## src/rtl/pingpong_wr_ctrl.sv

```systemverilog
// Write-side sequencer filling two ping-pong banks of a dual-port memory; writes land at the same wclk edge (zero latency).
// in_ready drops (STALL) only when the bank being switched to is still owned by the consumer; it rises one cycle after that bank is released.
module pingpong_wr_ctrl #(
  parameter int DATASIZE = 8,
  parameter int ADDRSIZE = 4
) (
  input  logic                wclk,
  input  logic                wrst_n,
  input  logic                in_valid,
  input  logic [DATASIZE-1:0] in_data,
  output logic                in_ready,
  input  logic                flush,
  input  logic                rel_valid,
  input  logic                rel_bank,
  output logic [DATASIZE-1:0] mem_wdata,
  output logic [ADDRSIZE-1:0] mem_waddr,
  output logic                mem_wclken,
  output logic                mem_wfull,
  output logic [1:0]          bank_vld,
  output logic [ADDRSIZE-1:0] bank_len0,
  output logic [ADDRSIZE-1:0] bank_len1,
  output logic                cur_bank,
  output logic                rel_err
);

  localparam int PW = ADDRSIZE - 1;

  typedef enum logic [0:0] {
    ST_FILL  = 1'b0,
    ST_STALL = 1'b1
  } state_t;

  state_t              r_state;
  state_t              w_state_nxt;
  logic                r_cur_bank;
  logic [PW-1:0]       r_wptr;
  logic [1:0]          r_bank_vld;
  logic [1:0]          w_bank_vld_nxt;
  logic [ADDRSIZE-1:0] r_len0;
  logic [ADDRSIZE-1:0] r_len1;
  logic                r_rel_err;

  logic                w_wr;
  logic                w_close;
  logic                w_rel_ok;
  logic                w_nxt_bank;
  logic [ADDRSIZE-1:0] w_len;

  assign in_ready   = (r_state == ST_FILL);
  assign w_wr       = in_valid & in_ready;
  assign w_nxt_bank = ~r_cur_bank;
  assign w_rel_ok   = rel_valid & r_bank_vld[rel_bank];

  // Full-bank close or early flush; a flush on an empty bank publishes nothing.
  assign w_close = in_ready &
                   ((w_wr & (r_wptr == {PW{1'b1}})) |
                    (flush & ((r_wptr != {PW{1'b0}}) | w_wr)));

  // One bit wider than wptr so a full bank reports BDEPTH rather than wrapping to 0.
  assign w_len = {1'b0, r_wptr} + {{PW{1'b0}}, w_wr};

  assign mem_wclken = w_wr;
  assign mem_wdata  = in_data;
  assign mem_waddr  = {r_cur_bank, r_wptr};
  assign mem_wfull  = ~in_ready;
  assign bank_vld   = r_bank_vld;
  assign bank_len0  = r_len0;
  assign bank_len1  = r_len1;
  assign cur_bank   = r_cur_bank;
  assign rel_err    = r_rel_err;

  always_ff @(posedge wclk or negedge wrst_n) begin
    if (!wrst_n) begin
      r_state <= ST_FILL;
    end else begin
      r_state <= w_state_nxt;
    end
  end

  always_comb begin
    w_state_nxt = r_state;
    case (r_state)
      ST_FILL: begin
        // A release of the incoming bank in the closing cycle avoids the stall bubble.
        if (w_close && r_bank_vld[w_nxt_bank] &&
            !(w_rel_ok && (rel_bank == w_nxt_bank))) begin
          w_state_nxt = ST_STALL;
        end
      end
      ST_STALL: begin
        if (w_rel_ok && (rel_bank == r_cur_bank)) begin
          w_state_nxt = ST_FILL;
        end
      end
      default: w_state_nxt = ST_FILL;
    endcase
  end

  // A legal release and a close never target the same bank: the closing bank is not valid yet.
  always_comb begin
    w_bank_vld_nxt = r_bank_vld;
    if (w_rel_ok) begin
      w_bank_vld_nxt[rel_bank] = 1'b0;
    end
    if (w_close) begin
      w_bank_vld_nxt[r_cur_bank] = 1'b1;
    end
  end

  always_ff @(posedge wclk or negedge wrst_n) begin
    if (!wrst_n) begin
      r_cur_bank <= 1'b0;
      r_wptr     <= {PW{1'b0}};
    end else if (w_close) begin
      r_cur_bank <= w_nxt_bank;
      r_wptr     <= {PW{1'b0}};
    end else if (w_wr) begin
      r_wptr     <= r_wptr + {{(PW-1){1'b0}}, 1'b1};
    end
  end

  always_ff @(posedge wclk or negedge wrst_n) begin
    if (!wrst_n) begin
      r_bank_vld <= 2'b00;
      r_len0     <= {ADDRSIZE{1'b0}};
      r_len1     <= {ADDRSIZE{1'b0}};
      r_rel_err  <= 1'b0;
    end else begin
      r_bank_vld <= w_bank_vld_nxt;
      if (w_rel_ok && (rel_bank == 1'b0)) begin
        r_len0 <= {ADDRSIZE{1'b0}};
      end
      if (w_rel_ok && (rel_bank == 1'b1)) begin
        r_len1 <= {ADDRSIZE{1'b0}};
      end
      if (w_close && (r_cur_bank == 1'b0)) begin
        r_len0 <= w_len;
      end
      if (w_close && (r_cur_bank == 1'b1)) begin
        r_len1 <= w_len;
      end
      if (rel_valid && !r_bank_vld[rel_bank]) begin
        r_rel_err <= 1'b1;
      end
    end
  end

endmodule

```

## config.mk

```make
export PLATFORM = asap7
export DESIGN_NAME = pingpong_wr_ctrl
export DESIGN_NICKNAME = d
export VERILOG_FILES = /design/src/rtl/pingpong_wr_ctrl.sv
export SDC_FILE = /design/constraint.sdc
export NUM_CORES = 1
export LEC_CHECK = 0
export ABC_AREA = 0
export BUFFER_PORTS_ARGS = -buffer_cell BUFx2_ASAP7_75t_R
export CORE_MARGIN = 1
export CORE_UTILIZATION = 46
export CORNER = TC
export CTS_CLUSTER_DIAMETER = 15
export CTS_CLUSTER_SIZE = 8
export DETAILED_ROUTE_END_ITERATION = 8
export HOLD_SLACK_MARGIN = 8.0
export PLACE_DENSITY_LB_ADDON = 0.15
export SETUP_SLACK_MARGIN = 5.0
export SYNTH_ARGS = -nofsm -noshare
export SYNTH_HDL_FRONTEND = slang
export SYNTH_SLANG_ARGS = --single-unit
```

## constraint.sdc

```tcl
# times in ps, capacitances in fF
create_clock -name wclk -period 230 [get_ports wclk]
set_clock_uncertainty 15 [all_clocks]
set_input_delay 11.5 -clock wclk [delete_from_list [all_inputs] [get_ports wclk]]
set_output_delay 11.5 -clock wclk [all_outputs]
set_load 1 [all_outputs]
```

==> results of run 1 <==
==> placed cells by master, fill, tap and decap left out, drive strengths merged <==
cell,count
DFFASRHQN,16
INV,21
AOI21,1
AND2,4
AO221,4
OA21,10
NAND2,4
BUF,45
XNOR2,2
TIEHI,16
AO21,9
AO211,3
OA211,2
OR5,1
AO22,1
OR3,2
OR4,1
AO31,2
OAI21,1
NOR2,9
OA31,1
AND3,6
OR2,1
==> kinds of logic after synthesis <==
group	share of synthesized area, %
xor gates and xnor gates	2.22
buffers and inverters	12.6
DFF	40.2
AOI/OAI and AO/OA	27.6
other	0.290
and+or+nand+nor	17.1
==> per-layer routing <==
metal / wire, um / up-vias / GRT usage (%)
M2: 103 / 611 / 13.7
M5: 21 / 0 / 3.29
M7: 0 / - / 0
M3: 136 / 64 / 12.0
M1: - / 450 / -
M4: 34 / 33 / 2.94
M6: 0 / 0 / 0
==> power by group through the flow <==
stage	Sequential (mW)	Clock [mW]	Combinational (mW)
final	0.163	0.0537	0.307
after global routing	0.166	0.0560	0.324
after CTS	0.163	0.0545	0.309
after detailed placement	0.166	0	0.291
after global placement	0.165	0	0.290
after floorplan	0.169	0	0.202
==> sequential cells by signal (all words and copies together), names as in the netlist <==
register / flops
bank_len0: 4
bank_len1: 4
bank_vld: 2
cur_bank: 1
r_state: 1
r_wptr: 3
rel_err: 1
==> path summary, 6_finish.rpt <==
path	to	slack (ps)	cells after the start
worst min register to register	bank_vld[0]	59	2
worst min-delay path	mem_wdata[7]	8	0
worst max register to register	bank_len1[0]	-5	5
max in group asynchronous	bank_vld[0]	159	5
worst max-delay path	bank_len1[0]	-5	5
min in group asynchronous	r_wptr[1]	15	5
==> repair_timing <==
| item | CTS | global route |
|---|---|---|
| cloned | 1 | 0 |
| hold endpoints to repair | 20 | 0 |
| setup endpoints to repair | 15 | 15 |
| pin swaps | 11 | 1 |
| hold buffers | 8 | 0 |
| gates resized for setup | 5 | 0 |
==> cell usage after synthesis <==
| cell type | instances |
|---|---|
| INVx2 | 3 |
| BUFx6f | 2 |
| AO22x1 | 1 |
| INVx1 | 18 |
| AO221x1 | 4 |
| AO21x2 | 2 |
| OA21x2 | 10 |
| AOI21x1 | 1 |
| OA211x2 | 2 |
| XNOR2x2 | 1 |
| DFFASRHQNx1 | 16 |
| AND2x2 | 3 |
| AO31x2 | 1 |
| AND2x4 | 1 |
| AND3x1 | 4 |
| OR2x2 | 1 |
| XNOR2x1 | 1 |
| OR4x1 | 1 |
| OAI21x1 | 1 |
| BUFx2 | 9 |
| AO21x1 | 7 |
| AO211x2 | 3 |
| TIEHIx1 | 1 |
| AND3x2 | 2 |
| OR3x1 | 2 |
| OR5x1 | 1 |
| NAND2x1 | 4 |
| OA31x2 | 1 |
| NOR2x1 | 9 |
==> area by class of cell <==
cell class	count	area, um2
clock buffer	4	0.394
fill	185	10.7
inverter	21	0.977
multi-input combinational	64	7.45
sequential	16	6.07
tap	40	1.17
tie	16	0.700
timing repair buffer	41	3.18
==> stage by stage <==
step	TNS, ps	setup WS, ps	area, um2	total power, mW	utilization [%]
after global placement	-30.9	-5.59	18.5	0.455	60.5
after CTS	-6.15	-2.21	19.9	0.527	65.1
final	-27.2	-5.15	19.9	0.524	65.1
after floorplan	0	4.81	15.8	0.371	-
after detailed placement	-51.6	-7.18	18.5	0.457	60.5
after global routing	-87.5	-10.7	19.9	0.545	65.1
==> reports/metrics.cfg, run 1 <==
[status]
status=finished, violations left
violations=negative setup slack

[drt]
wl_per_cell_um=1.47
drc=0
dr.pass1.iters=3
drtAntennaViolNets=0
routed_wl_um=296
viasPerCell=5.73
vias=1158
initialDrtViolationCount=29

[power_and_ir_drop]
p_sw_share_pct=37.7
peakVddDrop_mv=12.9
p_seq_share_pct=31.1
power.share.clock_pct=10.2
comb_power_share_pct=58.6
switchingPower_uw=198
p_int_uw=327
p_leak_nw=13.8
power_density_nw_per_um2=26300

[yosys]
netlist_area_um2=15.1
syn_inst=112
syn_avg_cell_area_um2=0.135
ys_ff_latch=16
yosysWarnings=1
ys_seq_area_share_pct=40.2
synth_top_cell_area_share_pct=40.2
synth_largest_area_cell=DFFASRHQNx1
synth_area_leaders=DFFASRHQNx1 (40%), OA21x2 (6.8%), INVx1 (5.2%)
yosysUniqueCellTypes=29

[global_route]
grt_max_degree=17
grt.overflow.total=0
grt_pass1_wl_um=497
grt_usage_pct=6.45
grt_pass1_vias=1117

[floorplan]
die_h_um=7.73
fp.dieW_um=7.73
die_area_um2=59.8
io_pins=41
core-area_um2=30.6
rows=20
initial_core_util_pct=49.3

[worst_setup_path]
crit_type=reg -> reg
worst-path-buf-inv=1
path_max_fanout=5
cp.arrival_ps=247
cpPeakStageDelay_ps=66
r2r_start=r_wptr[0]
cp_slowest_cell=DFFASRHQNx1
crit_family=compound AO/OA/AOI/OAI gates
crit_start=r_wptr[0]
cp-start-kind=flop
cp-end-kind=flop
crit_path_cell_trace=BUFx3 -> AND2x4 -> AO31x2 -> AO211x2 -> OA21x2
cp.required_ps=242

[run]
maxCapViolations=0

[clock_tree]
cts_sinks=16
clkTransAtPathRegs_ps=29
clock_path_buffers=2
cts_setup_buffers=0
h-tree-depth=1
cts_tree=done
clk_latency_ps=44
cts_root_buffer=BUFx2
cts-buffers-inserted=3

[timing]
period_needed_ps=235
slew_violations=0
finalCritPeriodShare_pct=102
fmax_mhz=4250
finalHoldViolCount=0
holdWs_ps=8.02
relSlewSlack_pct=77.9
setup_viol=13
tightest_slew_ps=70.8
rsz0062_at_grt=yes
worst_slack_ps=-5.15

[cells_and_area]
area.growth.synth_to_final_pct=31.9
final_cells=202
diodes=0
final_nets=177
drive_gt1_share_pct=48.8

[placed_design]
post-place-cells=189
dp_hpwl_um=232
portBuffers=24
gp_congestion=0.488

[min_path]
hp-class=in -> out
min_from=in_data[7]

Power figures use the tool's default switching activity.
==> inputs of run 2 (changes only) <==
- CORE_UTILIZATION: 46 -> 30
==> run 2 against run 1 <==
Effect of this change:
- the run still ends with negative setup slack unresolved
- sequential power barely moved
- sequential share of layout area decreased by 1.0 points
- count of clock-buffer cells in the layout unchanged
- clock power grew 2%
- non-clock buffer count grew 4
- routed wire length grew 4.4%
- critical path type unchanged
- highest routed layer unchanged
==> reports/metrics.cfg, run 2 (synthesis results as in run 1) <==
[drt]
drtAntennaViolNets=0  ; unchanged
dr.pass1.iters=3  ; unchanged
drc=0  ; unchanged
initialDrtViolationCount=33  ; +14%
vias=1179  ; +1.8%
wl_per_cell_um=1.42  ; -2.8%
routed_wl_um=309  ; +4.4%
viasPerCell=5.43  ; -5.2%

[worst_setup_path]
crit_start=r_wptr[1]
worst-path-buf-inv=1  ; unchanged
crit_type=reg -> reg
r2r_start=r_wptr[1]
r2r_cells=5  ; unchanged
r2r_end=bank_len0[2]
crit_family=flip-flops
cp_slowest_cell=DFFASRHQNx1
cp.arrival_ps=248  ; about the same
r2r_slack_ps=-1  ; +4 ps
cp-start-kind=flop
crit_path_cell_trace=BUFx3 -> NAND2x1 -> OA31x2 -> OA21x2 -> OA21x2
cp.required_ps=246  ; +4 ps
worstSetupPathDepth=5  ; unchanged
path_max_fanout=6  ; +1
cp-endpoint=bank_len0[2]
cp-end-kind=flop
cpPeakStageDelay_ps=80  ; +14 ps
path_common_cell=OA21x2

[power_and_ir_drop]
power.share.clock_pct=10.1  ; about the same
p_seq_share_pct=30.4  ; -0.7 points
comb_power_share_pct=59.5  ; +0.9 points
switchingPower_uw=203  ; +2.5%
peakVddDrop_mv=3.31  ; -74%
power_density_nw_per_um2=26200  ; -0.47%
power_uw=540  ; +3.0%
p_leak_nw=14.3  ; +3.7%
p_int_uw=337  ; +3.3%
p_sw_share_pct=37.5  ; -0.19 points

[floorplan]
io_pins=41  ; unchanged
core-area_um2=47.4  ; +55%
fp.dieW_um=9.10  ; +18%
die_h_um=9.10  ; +18%
die_area_um2=82.7  ; +38%
initial_core_util_pct=31.9  ; -17 points
rows=25  ; +25%

[timing]
relSlewSlack_pct=77.3  ; -0.55 points
tightest_slew_ps=72.6  ; +1.77 ps
slew_violations=0  ; unchanged
tns_ps=-4.99  ; +22.2 ps
worst_slack_ps=-1.49  ; +3.66 ps
setup_viol=6  ; -7
finalHoldViolCount=0  ; unchanged
period_needed_ps=231  ; -3.66 ps
rsz0062_at_grt=yes
finalCritPeriodShare_pct=101  ; -1.6 points
fmax_mhz=4320  ; +1.6%

[cells_and_area]
fillers=260  ; +41%
final_common_cell=BUFx2
final_nets=182  ; +2.8%
final_cell_mix=BUFx2 (35), INVx1 (17), DFFASRHQNx1 (16), TIEHIx1 (16), BUFx3 (12)
final_cells=217  ; +7.4%
utilization_pct=43.5  ; -22 points
diodes=0  ; unchanged
drive_gt1_share_pct=50.3  ; +1.5 points
area.growth.synth_to_final_pct=36.6

[placed_design]
portBuffers=24  ; unchanged
post-place-cells=198  ; +4.8%
dp_hpwl_um=231  ; -0.13%
gp_congestion=0.495  ; +1.4%

[clock_tree]
cts_root_buffer=BUFx2
clk_latency_ps=44  ; about the same
cts_tree=done
clkTransAtPathRegs_ps=29  ; about the same
clock_path_buffers=2  ; unchanged
cts-buffers-inserted=3  ; unchanged
cts_sinks=16  ; unchanged
h-tree-depth=1  ; unchanged

[global_route]
grt_max_degree=17  ; unchanged
grt_pass1_vias=1091  ; -2.3%
grt_usage_pct=5.00  ; -1.4 points
grt_pass1_wl_um=507  ; +2.0%
grt.overflow.total=0  ; unchanged

[min_path]
min_from=in_data[2]
hp-class=in -> out

[status]
status=finished, violations left
violations=negative setup slack

[run]
maxCapViolations=0  ; unchanged

run 2: what timing repair did:
item,4_1_cts,5_1_grt
hold endpoints to repair,21,0
setup buffers,3,2
resized for setup,4,0
gates cloned,2,0
hold buffers,8,0
endpoints found under the setup margin,14,15
pin swaps,10,7
run 2: how the worst min path moves through the flow:
stage | endpoint | slack (ps) | depth (start not counted)
after CTS | mem_wdata[2] | 8 | 0
after global routing | mem_wdata[5] | 8 | 0
after floorplan | bank_len0[0] | -25 | 0
after global placement | mem_wdata[2] | 8 | 0
final | mem_wdata[2] | 8 | 0
after detailed placement | mem_wdata[2] | 8 | 0
run 2: power groups by stage:
stage	registers (mW)	logic, mW	clock network (mW)
after global routing	0.167	0.340	0.0580
after floorplan	0.169	0.202	0
after global placement	0.168	0.288	0
after detailed placement	0.168	0.288	0
after CTS	0.165	0.318	0.0562
final	0.164	0.321	0.0546
run 2: cell type report:
type	count	area, um2	area share (%)
clock buffer	4	0.394	1.91
multi-input combinational	65	7.51	36.4
inverter	21	0.977	4.73
tie	16	0.700	3.39
tap	50	1.46	7.07
timing repair buffer	45	3.53	17.1
sequential	16	6.07	29.4
run 2: through the flow:
stage	cell area, um2	worst slack [ps]	hold slack [ps]
global placement	18.7	-0.257	8.02
CTS	20.5	-1.87	8.02
global route	20.6	-8.22	8.03
detailed placement	18.7	-1.46	8.02
floorplan	15.8	4.81	-24.7
finish	20.6	-1.49	8.02
run 2: per-layer routing:
layer  part of all wire, %  routed length, um  vias up  track usage (%)
M1                       -                  -      463                -
M2                      41                127      629             11.3
M3                      46                143       60             8.97
M4                     7.1                 22       27             1.76
M5                     5.2                 16        0             2.60
M6                       0                  0        0                0
M7                       0                  0        -                0
==> inputs of run 3 (changes only) <==
- SETUP_SLACK_MARGIN: 5.0 -> unset
- clock period: 230 -> 210 ps (I/O delays scaled with it)
==> run 3 against run 2 <==
Effect of this change:
- the run still ends with negative setup slack unresolved
- global-route usage grew 0.41 points
- power grew 11%
- fmax grew 0.86%
- worst setup slack lost 18 ps
- sequential power grew 7%
- via count grew 0.42%
- sequential share of layout area shrank 1.6 points
- critical endpoint is now r_wptr[1]
- routed wire length grew 10%
- register-to-register slack lost 18 ps
- critical path depth is the same
- worst hold slack gained 7.8 ps
==> reports/metrics.cfg, run 3 (synthesis results as in run 1) <==
[timing]
finalCritPeriodShare_pct=109  ; +8.6 points
tns_ps=-222  ; -217 ps
fmax_mhz=4360  ; +0.86%
relSlewSlack_pct=76.7  ; -0.60 points
worst_slack_ps=-19.5  ; -18.0 ps
rsz0062_at_grt=yes
tightest_slew_ps=74.5  ; +1.91 ps
slew_violations=0  ; unchanged
period_needed_ps=230  ; -1.98 ps
setup_viol=15  ; +9
finalHoldViolCount=0  ; unchanged

[drt]
dr.pass1.iters=4  ; +1
routed.top_layer=M5
wl_per_cell_um=1.50  ; +5.7%
drc=0  ; unchanged
viasPerCell=5.24  ; -3.6%
m4_wirelength_um=32  ; +45%
initialDrtViolationCount=21  ; -36%
vias=1184  ; +0.42%
drtAntennaViolNets=0  ; unchanged
wl_m3_um=160  ; +12%
routed_wl_um=340  ; +10%
drt-m2-wl_um=134  ; +5.5%

[global_route]
grt.overflow.total=0  ; unchanged
grt_pass1_vias=1192  ; +9.3%
grt_usage_pct=5.41  ; +0.41 points
grt_max_degree=17  ; unchanged
grt_pass1_wl_um=550  ; +8.5%

[placed_design]
dp_hpwl_um=246  ; +6.1%
portBuffers=24  ; unchanged
gp_congestion=0.500  ; +0.89%

[worst_setup_path]
cp-end-kind=flop
cp.arrival_ps=244  ; -4 ps
crit_family=flip-flops
crit_type=reg -> reg
cp_slowest_cell=DFFASRHQNx1
worst-path-buf-inv=1  ; unchanged
crit_path_cell_trace=BUFx3 -> AND2x4 -> AO31x2 -> AO21x1 -> AND3x2
cp.required_ps=225  ; -22 ps
path_max_fanout=5  ; -1
cpPeakStageDelay_ps=64  ; -17 ps
cp-start-kind=flop

[cells_and_area]
final_common_cell=BUFx2
utilization_pct=46.0  ; +2.4 points
ff_latch_area_um2=6.07  ; unchanged
multi_input_area_um2=7.63  ; +1.6%
fillers=283  ; +8.8%
diodes=0  ; unchanged
drive_gt1_share_pct=53.4  ; +3.1 points
final_nets=192  ; +5.5%
final_cell_mix=BUFx2 (40), INVx1 (18), DFFASRHQNx1 (16), TIEHIx1 (16), BUFx3 (12)
area.growth.synth_to_final_pct=44.2

[clock_tree]
cts-buffers-inserted=3  ; unchanged
h-tree-depth=1  ; unchanged
clock_path_buffers=2  ; unchanged
cts_root_buffer=BUFx2
cts_tree=done
clkTransAtPathRegs_ps=28  ; about the same
clk_latency_ps=43  ; about the same
cts_sinks=16  ; unchanged

[min_path]
hp-class=in -> reg

[power_and_ir_drop]
p_leak_nw=16.0  ; +12%
power_uw=601  ; +11%
power_density_nw_per_um2=27600  ; +5.4%
p_seq_share_pct=29.2  ; -1.2 points
p_int_uw=376  ; +11%
p_sw_share_pct=37.5  ; about the same
switchingPower_uw=225  ; +11%
peakVddDrop_mv=4.14  ; +25%
comb_power_share_pct=63.8  ; +4.3 points
power.share.clock_pct=7.0  ; -3.1 points

[floorplan]
initial_core_util_pct=31.9  ; unchanged
core-area_um2=47.4  ; unchanged
die_area_um2=82.7  ; unchanged
io_pins=41  ; unchanged
die_h_um=9.10  ; unchanged
rows=25  ; unchanged
fp.dieW_um=9.10  ; unchanged

[run]
maxCapViolations=0  ; unchanged

[status]
violations=negative setup slack
status=finished, violations left

run 3: changes by cell type in the layout (fill, tap and decap cells not counted), moves of 2 or more:
cell,before,now
BUFx2,35,40
BUFx6f,1,6
AND3x1,4,2
INVx2,4,2
run 3: worst min-delay path: cells and delay by family:
family	cells	cell delay (ps)
buffers and inverters	2	32
AO/OA/AOI/OAI	1	26
AND/OR/NAND/NOR	1	22
run 3: metrics by stage:
stage / hold WS (ps) / cells / cell area, um2 / setup WS (ps)
floorplan: -25.7 / 127 / 15.8 / -14.6
global placement: 6.02 / 205 / 19.5 / -24.6
detailed placement: 6.02 / 205 / 19.5 / -25.9
CTS: 12.9 / 225 / 21.2 / -19.7
global route: 14.4 / 226 / 21.8 / -25.2
finish: 15.8 / 226 / 21.8 / -19.5
run 3: what timing repair did:
action	4_1_cts	5_1_grt
endpoints found under the hold margin	27	0
resized for setup	2	11
gates cloned	1	0
pin swaps	4	5
hold buffers	15	0
setup buffers	1	1
endpoints found under the setup margin	15	17
run 3: worst paths after layout:
path / start / end / slack [ps] / depth (start not counted)
max in group asynchronous: wrst_n / bank_len0[2] / 138 / 5
max: r_wptr[1] / r_wptr[1] / -20 / 5
min: rel_bank / bank_vld[1] / 16 / 4
min reg2reg: bank_vld[0] / bank_vld[0] / 58 / 2
max reg2reg: r_wptr[1] / r_wptr[1] / -20 / 5
min in group asynchronous: wrst_n / r_wptr[0] / 18 / 5
run 3: power groups by stage:
| stage | clock network [mW] | registers, mW | logic (mW) |
|---|---|---|---|
| finish | 0.0421 | 0.176 | 0.383 |
| global route | 0.0455 | 0.178 | 0.403 |
| CTS | 0.0434 | 0.176 | 0.363 |
| detailed placement | 0 | 0.179 | 0.344 |
| global placement | 0 | 0.178 | 0.345 |
| floorplan | 0 | 0.185 | 0.222 |
run 3: per-layer routing:
layer,vias up,global-route usage [%]
M4,16,2.38
M3,59,10.2
M5,0,2.49
M1,478,-
M6,0,0
M7,-,0
M2,631,11.5
run 3: cell type report:
cell class | count | area share, %
timing repair buffer | 56 | 21.8
tap | 50 | 6.69
clock buffer | 3 | 1.00
sequential | 16 | 27.8
multi-input combinational | 64 | 35.0
tie | 16 | 3.21
inverter | 21 | 4.48
